File: config.mk
export PLATFORM = asap7
export DESIGN_NAME = eth_pcs_rx_ber_monitor
export DESIGN_NICKNAME = d
export VERILOG_FILES = /design/src/rtl/eth_pcs_rx_ber_monitor_pkg.sv /design/src/rtl/eth_pcs_rx_ber_monitor.sv
export SDC_FILE = /design/constraint.sdc
export NUM_CORES = 1
export LEC_CHECK = 0
export BUFFER_PORTS_ARGS = -buffer_cell BUFx4_ASAP7_75t_R
export CELL_PAD_IN_SITES_DETAIL_PLACEMENT = 1
export CELL_PAD_IN_SITES_GLOBAL_PLACEMENT = 1
export CORE_MARGIN = 2
export CORE_UTILIZATION = 46
export CORNER = TC
export CTS_CLUSTER_DIAMETER = 50
export CTS_CLUSTER_SIZE = 20
export DETAILED_ROUTE_END_ITERATION = 12
export GPL_ROUTABILITY_DRIVEN = 1
export GPL_TIMING_DRIVEN = 0
export PLACE_DENSITY = 0.79
export SLEW_MARGIN = 20
export SYNTH_ARGS = -nofsm -noshare
export SYNTH_HDL_FRONTEND = slang
export SYNTH_SLANG_ARGS = --single-unit
File: constraint.sdc
# times in ps, capacitances in fF
create_clock -name i_clk -period 400 [get_ports i_clk]
set_clock_uncertainty 20 [all_clocks]
set_input_delay 60 -clock i_clk [delete_from_list [all_inputs] [get_ports i_clk]]
set_output_delay 60 -clock i_clk [all_outputs]
set_load 5 [all_outputs]
File: src/rtl/eth_pcs_rx_ber_monitor_pkg.sv
// eth_pcs_rx_ber_monitor_pkg: sync-header codes, BER monitor defaults and state encoding
package eth_pcs_rx_ber_monitor_pkg;
    localparam logic [1:0] SYNC_DATA = 2'b01;
    localparam logic [1:0] SYNC_CTRL = 2'b10;
    localparam int BER_TIMER_CYCLES = 40283;
    localparam int BER_HI_THRESH = 16;
    localparam int W_WIN_CNT = 5;
    typedef enum logic [1:0] {BER_INIT, BER_TEST, BER_HI} ber_state_t;
    function automatic logic sync_hdr_bad(input logic [1:0] hdr);
        return hdr != SYNC_DATA && hdr != SYNC_CTRL;
    endfunction
endpackage

File: src/rtl/eth_pcs_rx_ber_monitor.sv
// eth_pcs_rx_ber_monitor: 10GBASE-R receive BER monitor with hi_ber, link status and management error counter
module eth_pcs_rx_ber_monitor
    import eth_pcs_rx_ber_monitor_pkg::*;
#(
    parameter int W_SYNC = 2,
    parameter int TIMER_CYCLES = BER_TIMER_CYCLES,
    parameter int HI_BER_THRESH = BER_HI_THRESH,
    parameter int W_BER_CNT = 6
) (
    input  logic                 i_clk,
    input  logic                 i_reset,
    input  logic                 i_rx_lock,
    input  logic                 i_hdr_valid,
    input  logic [W_SYNC-1:0]    i_hdr,
    input  logic                 i_ber_cnt_clr,
    output logic                 o_hi_ber,
    output logic                 o_pcs_status,
    output logic [W_BER_CNT-1:0] o_ber_count,
    output logic                 o_window_done
);
    localparam int W_TMR = TIMER_CYCLES > 1 ? $clog2(TIMER_CYCLES) : 1;
    ber_state_t state;
    logic [W_TMR-1:0] timer;
    logic [W_WIN_CNT-1:0] win_cnt;
    logic bad, expire, hit, cnt_inc;
    logic [W_BER_CNT-1:0] cnt_nxt;
    assign bad = i_hdr_valid && sync_hdr_bad(i_hdr);
    assign expire = timer == W_TMR'(TIMER_CYCLES - 1);
    assign hit = state == BER_TEST && bad && win_cnt == W_WIN_CNT'(HI_BER_THRESH - 1);
    assign cnt_inc = bad && i_rx_lock && state != BER_INIT;
    assign cnt_nxt = i_ber_cnt_clr ? W_BER_CNT'(cnt_inc)
                                   : o_ber_count + W_BER_CNT'(cnt_inc && !(&o_ber_count));
    always_ff @(posedge i_clk) begin
        if (i_reset) begin
            state         <= BER_INIT;
            timer         <= '0;
            win_cnt       <= '0;
            o_hi_ber      <= 1'b0;
            o_pcs_status  <= 1'b0;
            o_ber_count   <= '0;
            o_window_done <= 1'b0;
        end else begin
            o_pcs_status  <= i_rx_lock && !o_hi_ber;
            o_ber_count   <= cnt_nxt;
            o_window_done <= i_rx_lock && state != BER_INIT && expire;
            if (!i_rx_lock) begin
                state    <= BER_INIT;
                timer    <= '0;
                win_cnt  <= '0;
                o_hi_ber <= 1'b0;
            end else if (state == BER_INIT) begin
                state <= BER_TEST;
                timer <= W_TMR'(1);
            end else begin
                timer <= expire ? '0 : timer + W_TMR'(1);
                // a threshold hit on the expiry cycle still starts the new window in HI
                if (hit) begin
                    state    <= BER_HI;
                    o_hi_ber <= 1'b1;
                    win_cnt  <= '0;
                end else if (expire) begin
                    state   <= BER_TEST;
                    win_cnt <= '0;
                    if (state == BER_TEST) o_hi_ber <= 1'b0;
                end else if (state == BER_TEST && bad) begin
                    win_cnt <= win_cnt + W_WIN_CNT'(1);
                end
            end
        end
    end
endmodule

==> Word-level counts from Yosys, hierarchy flattened <==
Cells that the tools add are included.
{ "totals": {"inputBits": 7, "elab_cells": 57, "ff_bits": 32} }
{ "classes": {"eq_ne": 5, "add_sub_neg": 3, "reduce_logical": 25, "mux": 12, "n_bitwise": 2} }
{ "op_table": {"columns": ["cell", "n"], "rows": [
  ["adder 16 x 1 -> 16 bit (second input constant)", 1],
  ["== test 16 bit (second input constant)", 1],
  ["2-to-1 mux 5 bit", 3],
  ["logical AND 1 bit", 10],
  ["2-to-1 mux 1 bit", 7],
  ["adder 6 x 1 -> 6 bit", 1],
  ["AND reduction 6 bit", 1],
  ["nonzero test 2 bit", 3],
  ["nonzero test 3 bit", 2],
  ["adder 5 x 1 -> 5 bit (second input constant)", 1],
  ["== test 5 x 4 -> 1 bit (second input constant)", 1],
  ["2-to-1 mux 2 bit", 2],
  ["OR reduction 2 bit", 2],
  ["OR reduction 4 bit", 1],
  ["AND reduction 3 bit", 1],
  ["OR reduction 3 bit", 1],
  ["== test 2 x 1 -> 1 bit (second input constant)", 1],
  ["logical NOT 1 bit", 2],
  ["logical NOT 2 bit", 1],
  ["inequality test 2 x 1 -> 1 bit (second input constant)", 1],
  ["inequality test 2 bit (second input constant)", 1],
  ["inverter 1 bit", 2],
  ["AND reduction 2 bit", 1]
]} }

==> Depth between registers and ports, before layout <==
Gate-level depths: netlist of the first run.
{ "logic_depth": {"ltp_word": 8, "ltp_mapped": 6, "mapped_depth_nobuf": 5} }

==> Least setup slack after synthesis of the first run <==
No wires, ideal clock.
{ "synth_timing": {"kind": "register to register", "startpoint": "register timer[0]", "endpoint": "register timer[12]", "path_buffers": 0, "setup_time_ps": 17.5, "stages_incl_launch_ff": 6, "required_ps": 362.5, "synth_period_minus_slack_ps": 317.2, "setup_slack_ps": 82.8, "t_arrival_ps": 279.7, "path_cell_list": "DFFHQNx1 > OR5x1 > OR4x1 > OR3x1 > XOR2x2 > AND2x2"} }
{ "synth_via": {"elab_chain_cells": 2, "word_cells_on_any_way": 3, "classes_between": "add/sub: 1; eq/ne: 1; reduce/logical: 1"} }
{ "synth_rtl": {"columns": ["element", "line_no", "text"], "rows": [
  ["start, declared", "eth_pcs_rx_ber_monitor.sv:23", "logic [W_TMR-1:0] timer;"],
  ["start signal, assigned", "eth_pcs_rx_ber_monitor.sv:55", "timer <= expire ? '0 : timer + W_TMR'(1);"],
  ["parallel branches: the longest is 2 deep, another holds adder 16 x 1 -> 16 bit", null, null]
]} }
Parallel ways; which one is timed is not known.
A chain may end at the register's enable or synchronous reset.

==> Worst setup path after layout of the first run <==
Same ends and word-level chain as after synthesis.

==> flow_summary.ini, run 1 <==
[pwr]
power_density_nw_per_um2 = 6336
ir_worst_vdd_v = 0.001333
total_power_uw = 164.1
p_leak_nw = 23.99

[critical_path]
required_ps = 421
cp_slowest_cell = DFFHQNx1
path_max_fanout = 6
startpoint = timer[0]$_SDFF_PP0_
crit_end = timer[12]$_SDFF_PP0_
critPathTopFamily = simple AND/OR/NAND/NOR gates
r2r-start = timer[0]$_SDFF_PP0_
worst-path-stages = 5
end_kind = flip-flop
r2r_cells = 5
critPathKind = reg2reg
crit_chain = OR5x1, OR4x1, OR3x1, XOR2x2, AND2x2
setup.worst_path.start_class = flip-flop
cp_slowest_stage_delay_ps = 75
path_buf_inv = 0
r2r_slack_ps = 63
arrival_ps = 357
r2r-end = timer[12]$_SDFF_PP0_

[sta]
maxSlewViolCount = 0
rsz0062_at_grt = false
max_slew_margin_pct = 81.23
period_share_pct = 84.13
whs_ps = 11.69
fmax_mhz = 2972
tns_ps = 0
worstMarginPinSlew_ps = 60.08
hold_viol_final = 0
post-route-worst-setup-slack_ps = 63.48
finalSetupViolations = 0
period_minus_slack_ps = 336.5

[final_layout]
instances_no_fill = 252
utilization_pct = 55.94
layout-drive-gt1-share_pct = 27.23
fin_nets = 208
diodes = 0
syn2layout_area_growth_pct = 16.69
fin_area_sq_um = 25.89
nFillCells = 367

[floorplanning]
die_x_um = 10.95
initial_core_util_pct = 47.94
die_h_um = 10.95
ioPinCount = 16
core_sq_um = 46.29
num_rows = 25
die_area_sq_um = 119.8

[yosys]
ys.flop_type = DFFHQNx1
netlist.area_leader.share_pct = 42.05
seq_area_frac_synth_pct = 42.05
syn_avg_cell_area_sq_um = 0.1240
yosysMostFrequentCell = DFFHQNx1
synth_commonest_cells = 32 x DFFHQNx1, 25 x INVx1, 21 x AND3x1
syn_area_sq_um = 22.19
yosys_warnings = 1
yosys-top-cells-area = DFFHQNx1 42%, AND3x1 8.3%, NAND2x1 7.1%
yosys.area.top_type = DFFHQNx1
synthCells = 179
synth.net_count = 186
synth_seq_cells = 32
async_reset_ff_share_pct = 0
ys_types = 20

[grt]
grt_max_degree = 11
grt_pass1_vias = 1561
gr-total-overflow = 0
gr-usage-all-layers_pct = 4.321
grt_pass1_wl_um = 693

[detailed_routing]
remaining_drc_errors = 0
drt-total-wl_um = 410
drtIter0Drc = 47
antenna_left = 0
firstDrtPassIters = 2
avgRoutedWirePerCell_um = 1.627
via_per_inst = 6.087
vias = 1534

[outcome]
status = finished, final reports clean

[hold_path]
min_path_type = in2reg

[clock_network]
clk_latency_ps = 51
cts_hold_buf = 0
cts.sinks = 32
clk_pin_slew_ps = 32
post-cts-setup-buffers = 0
cts_buffer_depth = 2
root_buffer = BUFx2
numCtsBuffers = 5
cts-resized-gates = 0
h-tree-depth = 2
tritoncts = built

[placed_design]
dp_hpwl_um = 325.9
place_congestion = 0.5273
pre_cts_ws_ps = 66.67
place_inst = 244
port_buffers = 15
dpl_cell_area_sq_um = 25.18

[run]
maxCapViolCount = 0
==> how the worst min path moves through the flow <==
stage / from / end / slack [ps] / depth (start not counted)
final: i_rx_lock / o_pcs_status$_SDFF_PP0_ / 12 / 2
after CTS: i_rx_lock / o_pcs_status$_SDFF_PP0_ / 10 / 2
after detailed placement: win_cnt[4]$_SDFFE_PP0P_ / win_cnt[4]$_SDFFE_PP0P_ / 41 / 2
after floorplan: win_cnt[4]$_SDFFE_PP0P_ / win_cnt[4]$_SDFFE_PP0P_ / 39 / 2
after global routing: i_rx_lock / o_pcs_status$_SDFF_PP0_ / 8 / 2
after global placement: win_cnt[4]$_SDFFE_PP0P_ / win_cnt[4]$_SDFFE_PP0P_ / 42 / 2
==> layout by cell type, fill, tap and decap left out, types with 2 or more instances in the layout <==
cell type | Yosys | routed
OR4x1 | 10 | 10
AO21x1 | 3 | 3
XNOR2x2 | 2 | 2
XOR2x2 | 3 | 3
BUFx4 | 0 | 15
DFFHQNx1 | 32 | 32
AND4x1 | 5 | 5
OAI21x1 | 4 | 4
AOI21x1 | 5 | 5
OR2x2 | 4 | 4
BUFx2 | 3 | 9
AND2x2 | 11 | 11
NOR2x1 | 7 | 7
OA21x2 | 8 | 8
INVx1 | 25 | 25
OR3x1 | 15 | 15
NAND2x1 | 18 | 18
AND3x1 | 21 | 21
==> power breakdown <==
group | total (mW) | leakage [nW] | internal, mW | switching, mW
registers | 0.0952 | 7.02 | 0.0944 | 0.000809
clock network | 0.0594 | 0.793 | 0.0266 | 0.0328
logic | 0.00945 | 16.2 | 0.00456 | 0.00488
==> cell families after synthesis <==
group / synth area share (%)
AOI/OAI and AO/OA: 9.593
xor gates and xnor gates: 4.402
buffers and inverters: 5.913
DFF: 42.05
and+or+nand+nor: 38.04
==> layout make-up <==
class,count,area (sq um),share of cell area (%)
multi-input combinational,119,11.55,44.59
sequential,32,9.331,36.04
timing repair buffer,15,1.531,5.912
tap,50,1.458,5.631
inverter,25,1.094,4.223
clock buffer,7,0.6415,2.477
buffer,3,0.2187,0.8446
clock inverter,1,0.07290,0.2815
==> state kept, by name, summed over array words and instances (netlist names) <==
register / count
timer: 16
o_ber_count: 6
win_cnt: 5
state: 2
o_hi_ber: 1
o_pcs_status: 1
o_window_done: 1
==> routing by layer <==
| metal | vias to the layer above | part of all wire (%) | wire length, um | track usage [%] |
|---|---|---|---|---|
| M4 | 14 | 8.0 | 33 | 2.442 |
| M1 | 639 | - | - | - |
| M3 | 45 | 53 | 218 | 9.313 |
| M2 | 836 | 37 | 151 | 7.978 |
| M7 | - | 0 | 0 | 0 |
| M5 | 0 | 1.5 | 6 | 1.120 |
| M6 | 0 | 0 | 0 | 0 |
Power figures use the tool's default switching activity.
==> inputs of run 2 (changes only) <==
==> constraint.sdc (replaced) <==
# times in ps, capacitances in fF
create_clock -name i_clk -period 326 [get_ports i_clk]
set_clock_uncertainty 20 [all_clocks]
set_input_delay 48.9 -clock i_clk [delete_from_list [all_inputs] [get_ports i_clk]]
set_output_delay 48.9 -clock i_clk [all_outputs]
set_load 5 [all_outputs]
==> run 2 against run 1 <==
Effect of this change:
- via count increased by 2.5%
- routed wire length increased by 4.9%
- critical path type unchanged
- combinational power increased by 33%
- non-clock buffer count increased by 8
- hold slack got worse by 7.6 ps
- final cell count increased by 3.2%
- sequential share of layout area decreased by 0.93 points
- register-to-register slack got worse by 55 ps
- clock power increased by 23%
- utilization increased by 1.5 points
- die area unchanged
- first-iteration DRC count decreased by 62%
==> flow_summary.ini, run 2 (synthesis gave the netlist of run 1 again) <==
[outcome]
status = finished, final reports clean

[final_layout]
final_cell_mix = 32 x DFFHQNx1, 25 x INVx1, 21 x AND3x1
layout-drive-gt1-share_pct = 30.00
syn2layout_area_growth_pct = 19.78
largest_reg_flops = 16
largest-register = timer
diodes = 0
fin_nets = 216
utilization_pct = 57.42
reg_top3 = timer x16, o_ber_count x6, win_cnt x5
fin_area_sq_um = 26.58
final_common_cell = DFFHQNx1

[clock_network]
cts.sinks = 32
numCtsBuffers = 5
tritoncts = built
cts_buffer_depth = 2
clk_pin_slew_ps = 33
root_buffer = BUFx2
h-tree-depth = 2
clk_latency_ps = 51

[critical_path]
required_ps = 347
r2r_cells = 5
path_buf_inv = 0
critPathKind = reg2reg
cp_slowest_stage_delay_ps = 66
r2r_slack_ps = 8
setup.worst_path.start_class = flip-flop
critPathTopFamily = simple AND/OR/NAND/NOR gates
crit_chain = OR5x1, OR4x1, OR3x1, XOR2x2, AND2x2
arrival_ps = 339
worst-path-stages = 5
cp_slowest_cell = OR5x1
path_max_fanout = 5
end_kind = flip-flop

[floorplanning]
core_sq_um = 46.29
die_h_um = 10.95
initial_core_util_pct = 47.94
ioPinCount = 16
die_area_sq_um = 119.8
num_rows = 25
die_x_um = 10.95

[hold_path]
min_path_type = in2reg
holdPathStages = 3

[sta]
post-route-worst-setup-slack_ps = 8.383
period_share_pct = 97.43
rsz0062_at_grt = false
worstMarginPinSlew_ps = 60.08
finalSetupViolations = 0
max_slew_margin_pct = 81.22
period_minus_slack_ps = 317.6
maxSlewViolCount = 0
whs_ps = 4.046
hold_viol_final = 0
fmax_mhz = 3148

[grt]
grt_pass1_wl_um = 700
gr-usage-all-layers_pct = 4.378
grt_pass1_vias = 1578
gr-total-overflow = 0
grt_max_degree = 11

[placed_design]
dp_hpwl_um = 325.9
port_buffers = 15
dpl_cell_area_sq_um = 25.18
place_congestion = 0.5273
pre_cts_ws_ps = -7.331

[pwr]
power_density_nw_per_um2 = 7614
ir_worst_vdd_v = 0.001691
total_power_uw = 202.4
p_leak_nw = 25.44

[detailed_routing]
drt-total-wl_um = 430
firstDrtPassIters = 2
via_per_inst = 6.050
remaining_drc_errors = 0
drtIter0Drc = 18
antenna_left = 0
vias = 1573
avgRoutedWirePerCell_um = 1.654

[run]
maxCapViolCount = 0
==> run 2: stage by stage <==
step / setup TNS [ps] / instances
global placement: -4.594 / 244
floorplan: 0 / 179
CTS: 0 / 254
global route: 0 / 260
finish: 0 / 260
detailed placement: -7.331 / 244
==> run 2: metal layers <==
metal / routed length, um / vias up / track usage (%)
M7: 0 / - / 0
M6: 0 / 0 / 0
M5: 6 / 0 / 1.120
M4: 33 / 14 / 2.442
M3: 229 / 48 / 9.665
M2: 161 / 856 / 7.862
M1: - / 655 / -
==> run 2: worst min-delay path, delay by kind of cell <==
kind	cells	cell delay [ps]
buf+inv	2	28
simple gates	1	15
==> run 2: what timing repair did <==
item / CTS / global route
endpoints found under the hold margin: 1 / 0
setup endpoints to repair: 1 / 1
pin swaps: 0 / 1
resized for setup: 0 / 0
hold buffers: 1 / 0
setup buffers: 1 / 6
==> run 2: worst paths after layout <==
check / from / to
max: timer[4]$_SDFF_PP0_ / timer[12]$_SDFF_PP0_
min: i_reset / o_ber_count[5]$_SDFF_PP0_
max reg2reg: timer[4]$_SDFF_PP0_ / timer[12]$_SDFF_PP0_
min reg2reg: win_cnt[4]$_SDFFE_PP0P_ / win_cnt[4]$_SDFFE_PP0P_
==> run 2: final cells by class <==
cell class | count | area, sq um
Multi-Input combinational cell | 119 | 11.55
Clock buffer | 7 | 0.6415
Sequential cell | 32 | 9.331
Timing Repair Buffer | 23 | 2.216
Inverter | 25 | 1.094
Clock inverter | 1 | 0.07290
Fill cell | 376 | 19.71
Tap cell | 50 | 1.458
Buffer | 3 | 0.2187
==> run 2: power by group <==
part / switching [mW] / internal, mW
logic: 0.00649 / 0.00608
clock network: 0.0406 / 0.0327
registers: 0.000716 / 0.116
==> inputs of run 3 (changes only) <==
--- a/config.mk
+++ b/config.mk
@@ -9,14 +9,15 @@
 export CELL_PAD_IN_SITES_DETAIL_PLACEMENT = 1
 export CELL_PAD_IN_SITES_GLOBAL_PLACEMENT = 1
 export CORE_MARGIN = 2
-export CORE_UTILIZATION = 46
+export CORE_UTILIZATION = 48
 export CORNER = TC
+export CTS_BUF_LIST = BUFx4_ASAP7_75t_R
 export CTS_CLUSTER_DIAMETER = 50
 export CTS_CLUSTER_SIZE = 20
 export DETAILED_ROUTE_END_ITERATION = 12
 export GPL_ROUTABILITY_DRIVEN = 1
 export GPL_TIMING_DRIVEN = 0
-export PLACE_DENSITY = 0.79
+export PLACE_DENSITY = 0.82
 export SLEW_MARGIN = 20
 export SYNTH_ARGS = -nofsm -noshare
 export SYNTH_HDL_FRONTEND = slang
==> run 3 against run 2 <==
Effect of this change:
- largest power group unchanged
- non-clock buffer count down 2
- utilization up 3.3 points
- global-route usage down 0.11 points
- critical path depth unchanged
- critical path type unchanged
- largest cell class unchanged
- final cell count down 1.5%
- die area down 2.7%
==> flow_summary.ini, run 3 (synthesis gave the netlist of run 1 again) <==
[outcome]
status = finished, final reports clean

[detailed_routing]
drtIter0Drc = 35
vias = 1566
drt-total-wl_um = 397
avgRoutedWirePerCell_um = 1.551
remaining_drc_errors = 0
via_per_inst = 6.117
antenna_left = 0
firstDrtPassIters = 3

[clock_network]
cts_buffer_depth = 2
cts.sinks = 32
clk_pin_slew_ps = 22
root_buffer = BUFx4
h-tree-depth = 2
numCtsBuffers = 5
clk_latency_ps = 55
tritoncts = built

[final_layout]
final_common_cell = DFFHQNx1
instances_no_fill = 256
syn2layout_area_growth_pct = 18.66
nFillCells = 345
largest-register = timer
diodes = 0
layout-drive-gt1-share_pct = 29.81
largest_reg_flops = 16
reg_top3 = timer x16, o_ber_count x6, win_cnt x5
seqCellArea_sq_um = 9.331
multi_input_area_sq_um = 11.56
fin_nets = 214
final_cell_mix = 32 x DFFHQNx1, 25 x INVx1, 21 x AND3x1

[pwr]
p_leak_nw = 24.91
ir_worst_vdd_v = 0.001432
total_power_uw = 201.9
power_density_nw_per_um2 = 7668

[sta]
maxSlewViolCount = 0
period_minus_slack_ps = 318.7
rsz0062_at_grt = false
fmax_mhz = 3138
worstMarginPinSlew_ps = 59.19
tns_ps = 0
max_slew_margin_pct = 81.50
hold_viol_final = 0
finalSetupViolations = 0
period_share_pct = 97.76

[grt]
gr-usage-all-layers_pct = 4.270
grt_pass1_wl_um = 645
grt_pass1_vias = 1551
gr-total-overflow = 0
grt_max_degree = 11

[placed_design]
place_congestion = 0.5326
dp_hpwl_um = 303.5
port_buffers = 15
place_inst = 242

[critical_path]
end_kind = flip-flop
critPathTopFamily = simple AND/OR/NAND/NOR gates
crit_chain = OR5x1, OR4x2, OR3x1, XOR2x2, AND2x2
cp_slowest_cell = DFFHQNx1
setup.worst_path.start_class = flip-flop
arrival_ps = 342
path_buf_inv = 0
path_max_fanout = 5
required_ps = 350
r2r_slack_ps = 7
critPathKind = reg2reg
cp_slowest_stage_delay_ps = 65

[floorplanning]
initial_core_util_pct = 51.14
die_h_um = 10.80
num_rows = 24
ioPinCount = 16
core_sq_um = 43.39
die_x_um = 10.80
die_area_sq_um = 116.6

[hold_path]
min_path_type = in2reg

[run]
maxCapViolCount = 0
==> run 3: cell types whose count changed in the layout (fill, tap and decap cells not counted) <==
cell / before / now
BUFx3: 7 / 4
BUFx4: 15 / 20
OR4x2: 0 / 1
INVx2: 0 / 2
OR4x1: 10 / 9
BUFx10: 1 / 0
BUFx2: 10 / 5
==> run 3: stage by stage <==
stage | area (sq um) | hold slack, ps | setup slack, ps | utilization, %
3_5_place_dp | 25.12 | 43.53 | -10.37 | 57.90
3_3_place_gp | 25.12 | 41.45 | -4.485 | 57.90
6_report | 26.33 | 2.703 | 7.297 | 60.69
5_1_grt | 26.33 | 1.816 | 1.148 | 60.69
4_1_cts | 25.98 | 0.1119 | 0.2284 | 59.88
2_1_floorplan | 22.19 | 30.75 | 8.786 | -
==> run 3: repair_timing <==
item                                    in CTS  in global routing
pin swaps                                    0                  2
setup buffers                                1                  3
endpoints found under the setup margin       1                  1
resized for setup                            0                  1
cloned                                       0                  0
hold buffers                                 1                  1
hold endpoints to repair                     1                  1
==> run 3: worst paths after layout <==
check | endpoint | depth (start not counted) | from
worst max-delay path | timer[12]$_SDFF_PP0_ | 5 | timer[3]$_SDFF_PP0_
worst min register to register | o_pcs_status$_SDFF_PP0_ | 1 | o_hi_ber$_SDFFE_PP0P_
worst min-delay path | o_ber_count[5]$_SDFF_PP0_ | 3 | i_ber_cnt_clr
worst max register to register | timer[12]$_SDFF_PP0_ | 5 | timer[3]$_SDFF_PP0_
==> run 3: metal layers <==
layer,track usage [%],routed length (um),vias up,share of wire [%]
M4,1.557,20,18,5.0
M7,0,0,-,0
M6,0,0,0,0
M2,8.499,157,846,40
M3,8.759,202,51,51
M1,-,-,651,-
M5,1.893,16,0,4.0
==> run 3: worst register-to-register path, stage delays in order, from the launching register on <==
cell,delay (ps)
DFFHQNx1,65
OR5x1,65
OR4x2,59
OR3x1,42
XOR2x2,38
AND2x2,19
==> run 3: layout make-up <==
| type | count | share of cell area [%] |
|---|---|---|
| inverters | 25 | 4.153 |
| multi-input cells | 119 | 43.91 |
| well taps | 48 | 5.316 |
| plain buffers | 3 | 0.8306 |
| flip-flops and latches | 32 | 35.44 |
| repair buffers | 21 | 7.697 |
| clock inverters | 3 | 0.7198 |
| clock buffers | 5 | 1.938 |
==> run 3: report_power, final <==
part	total, mW	switching [mW]	internal [mW]
logic	0.0127	0.00644	0.00622
registers	0.117	0.000707	0.116
clock network	0.0723	0.0418	0.0305
total	0.202	0.0490	0.153
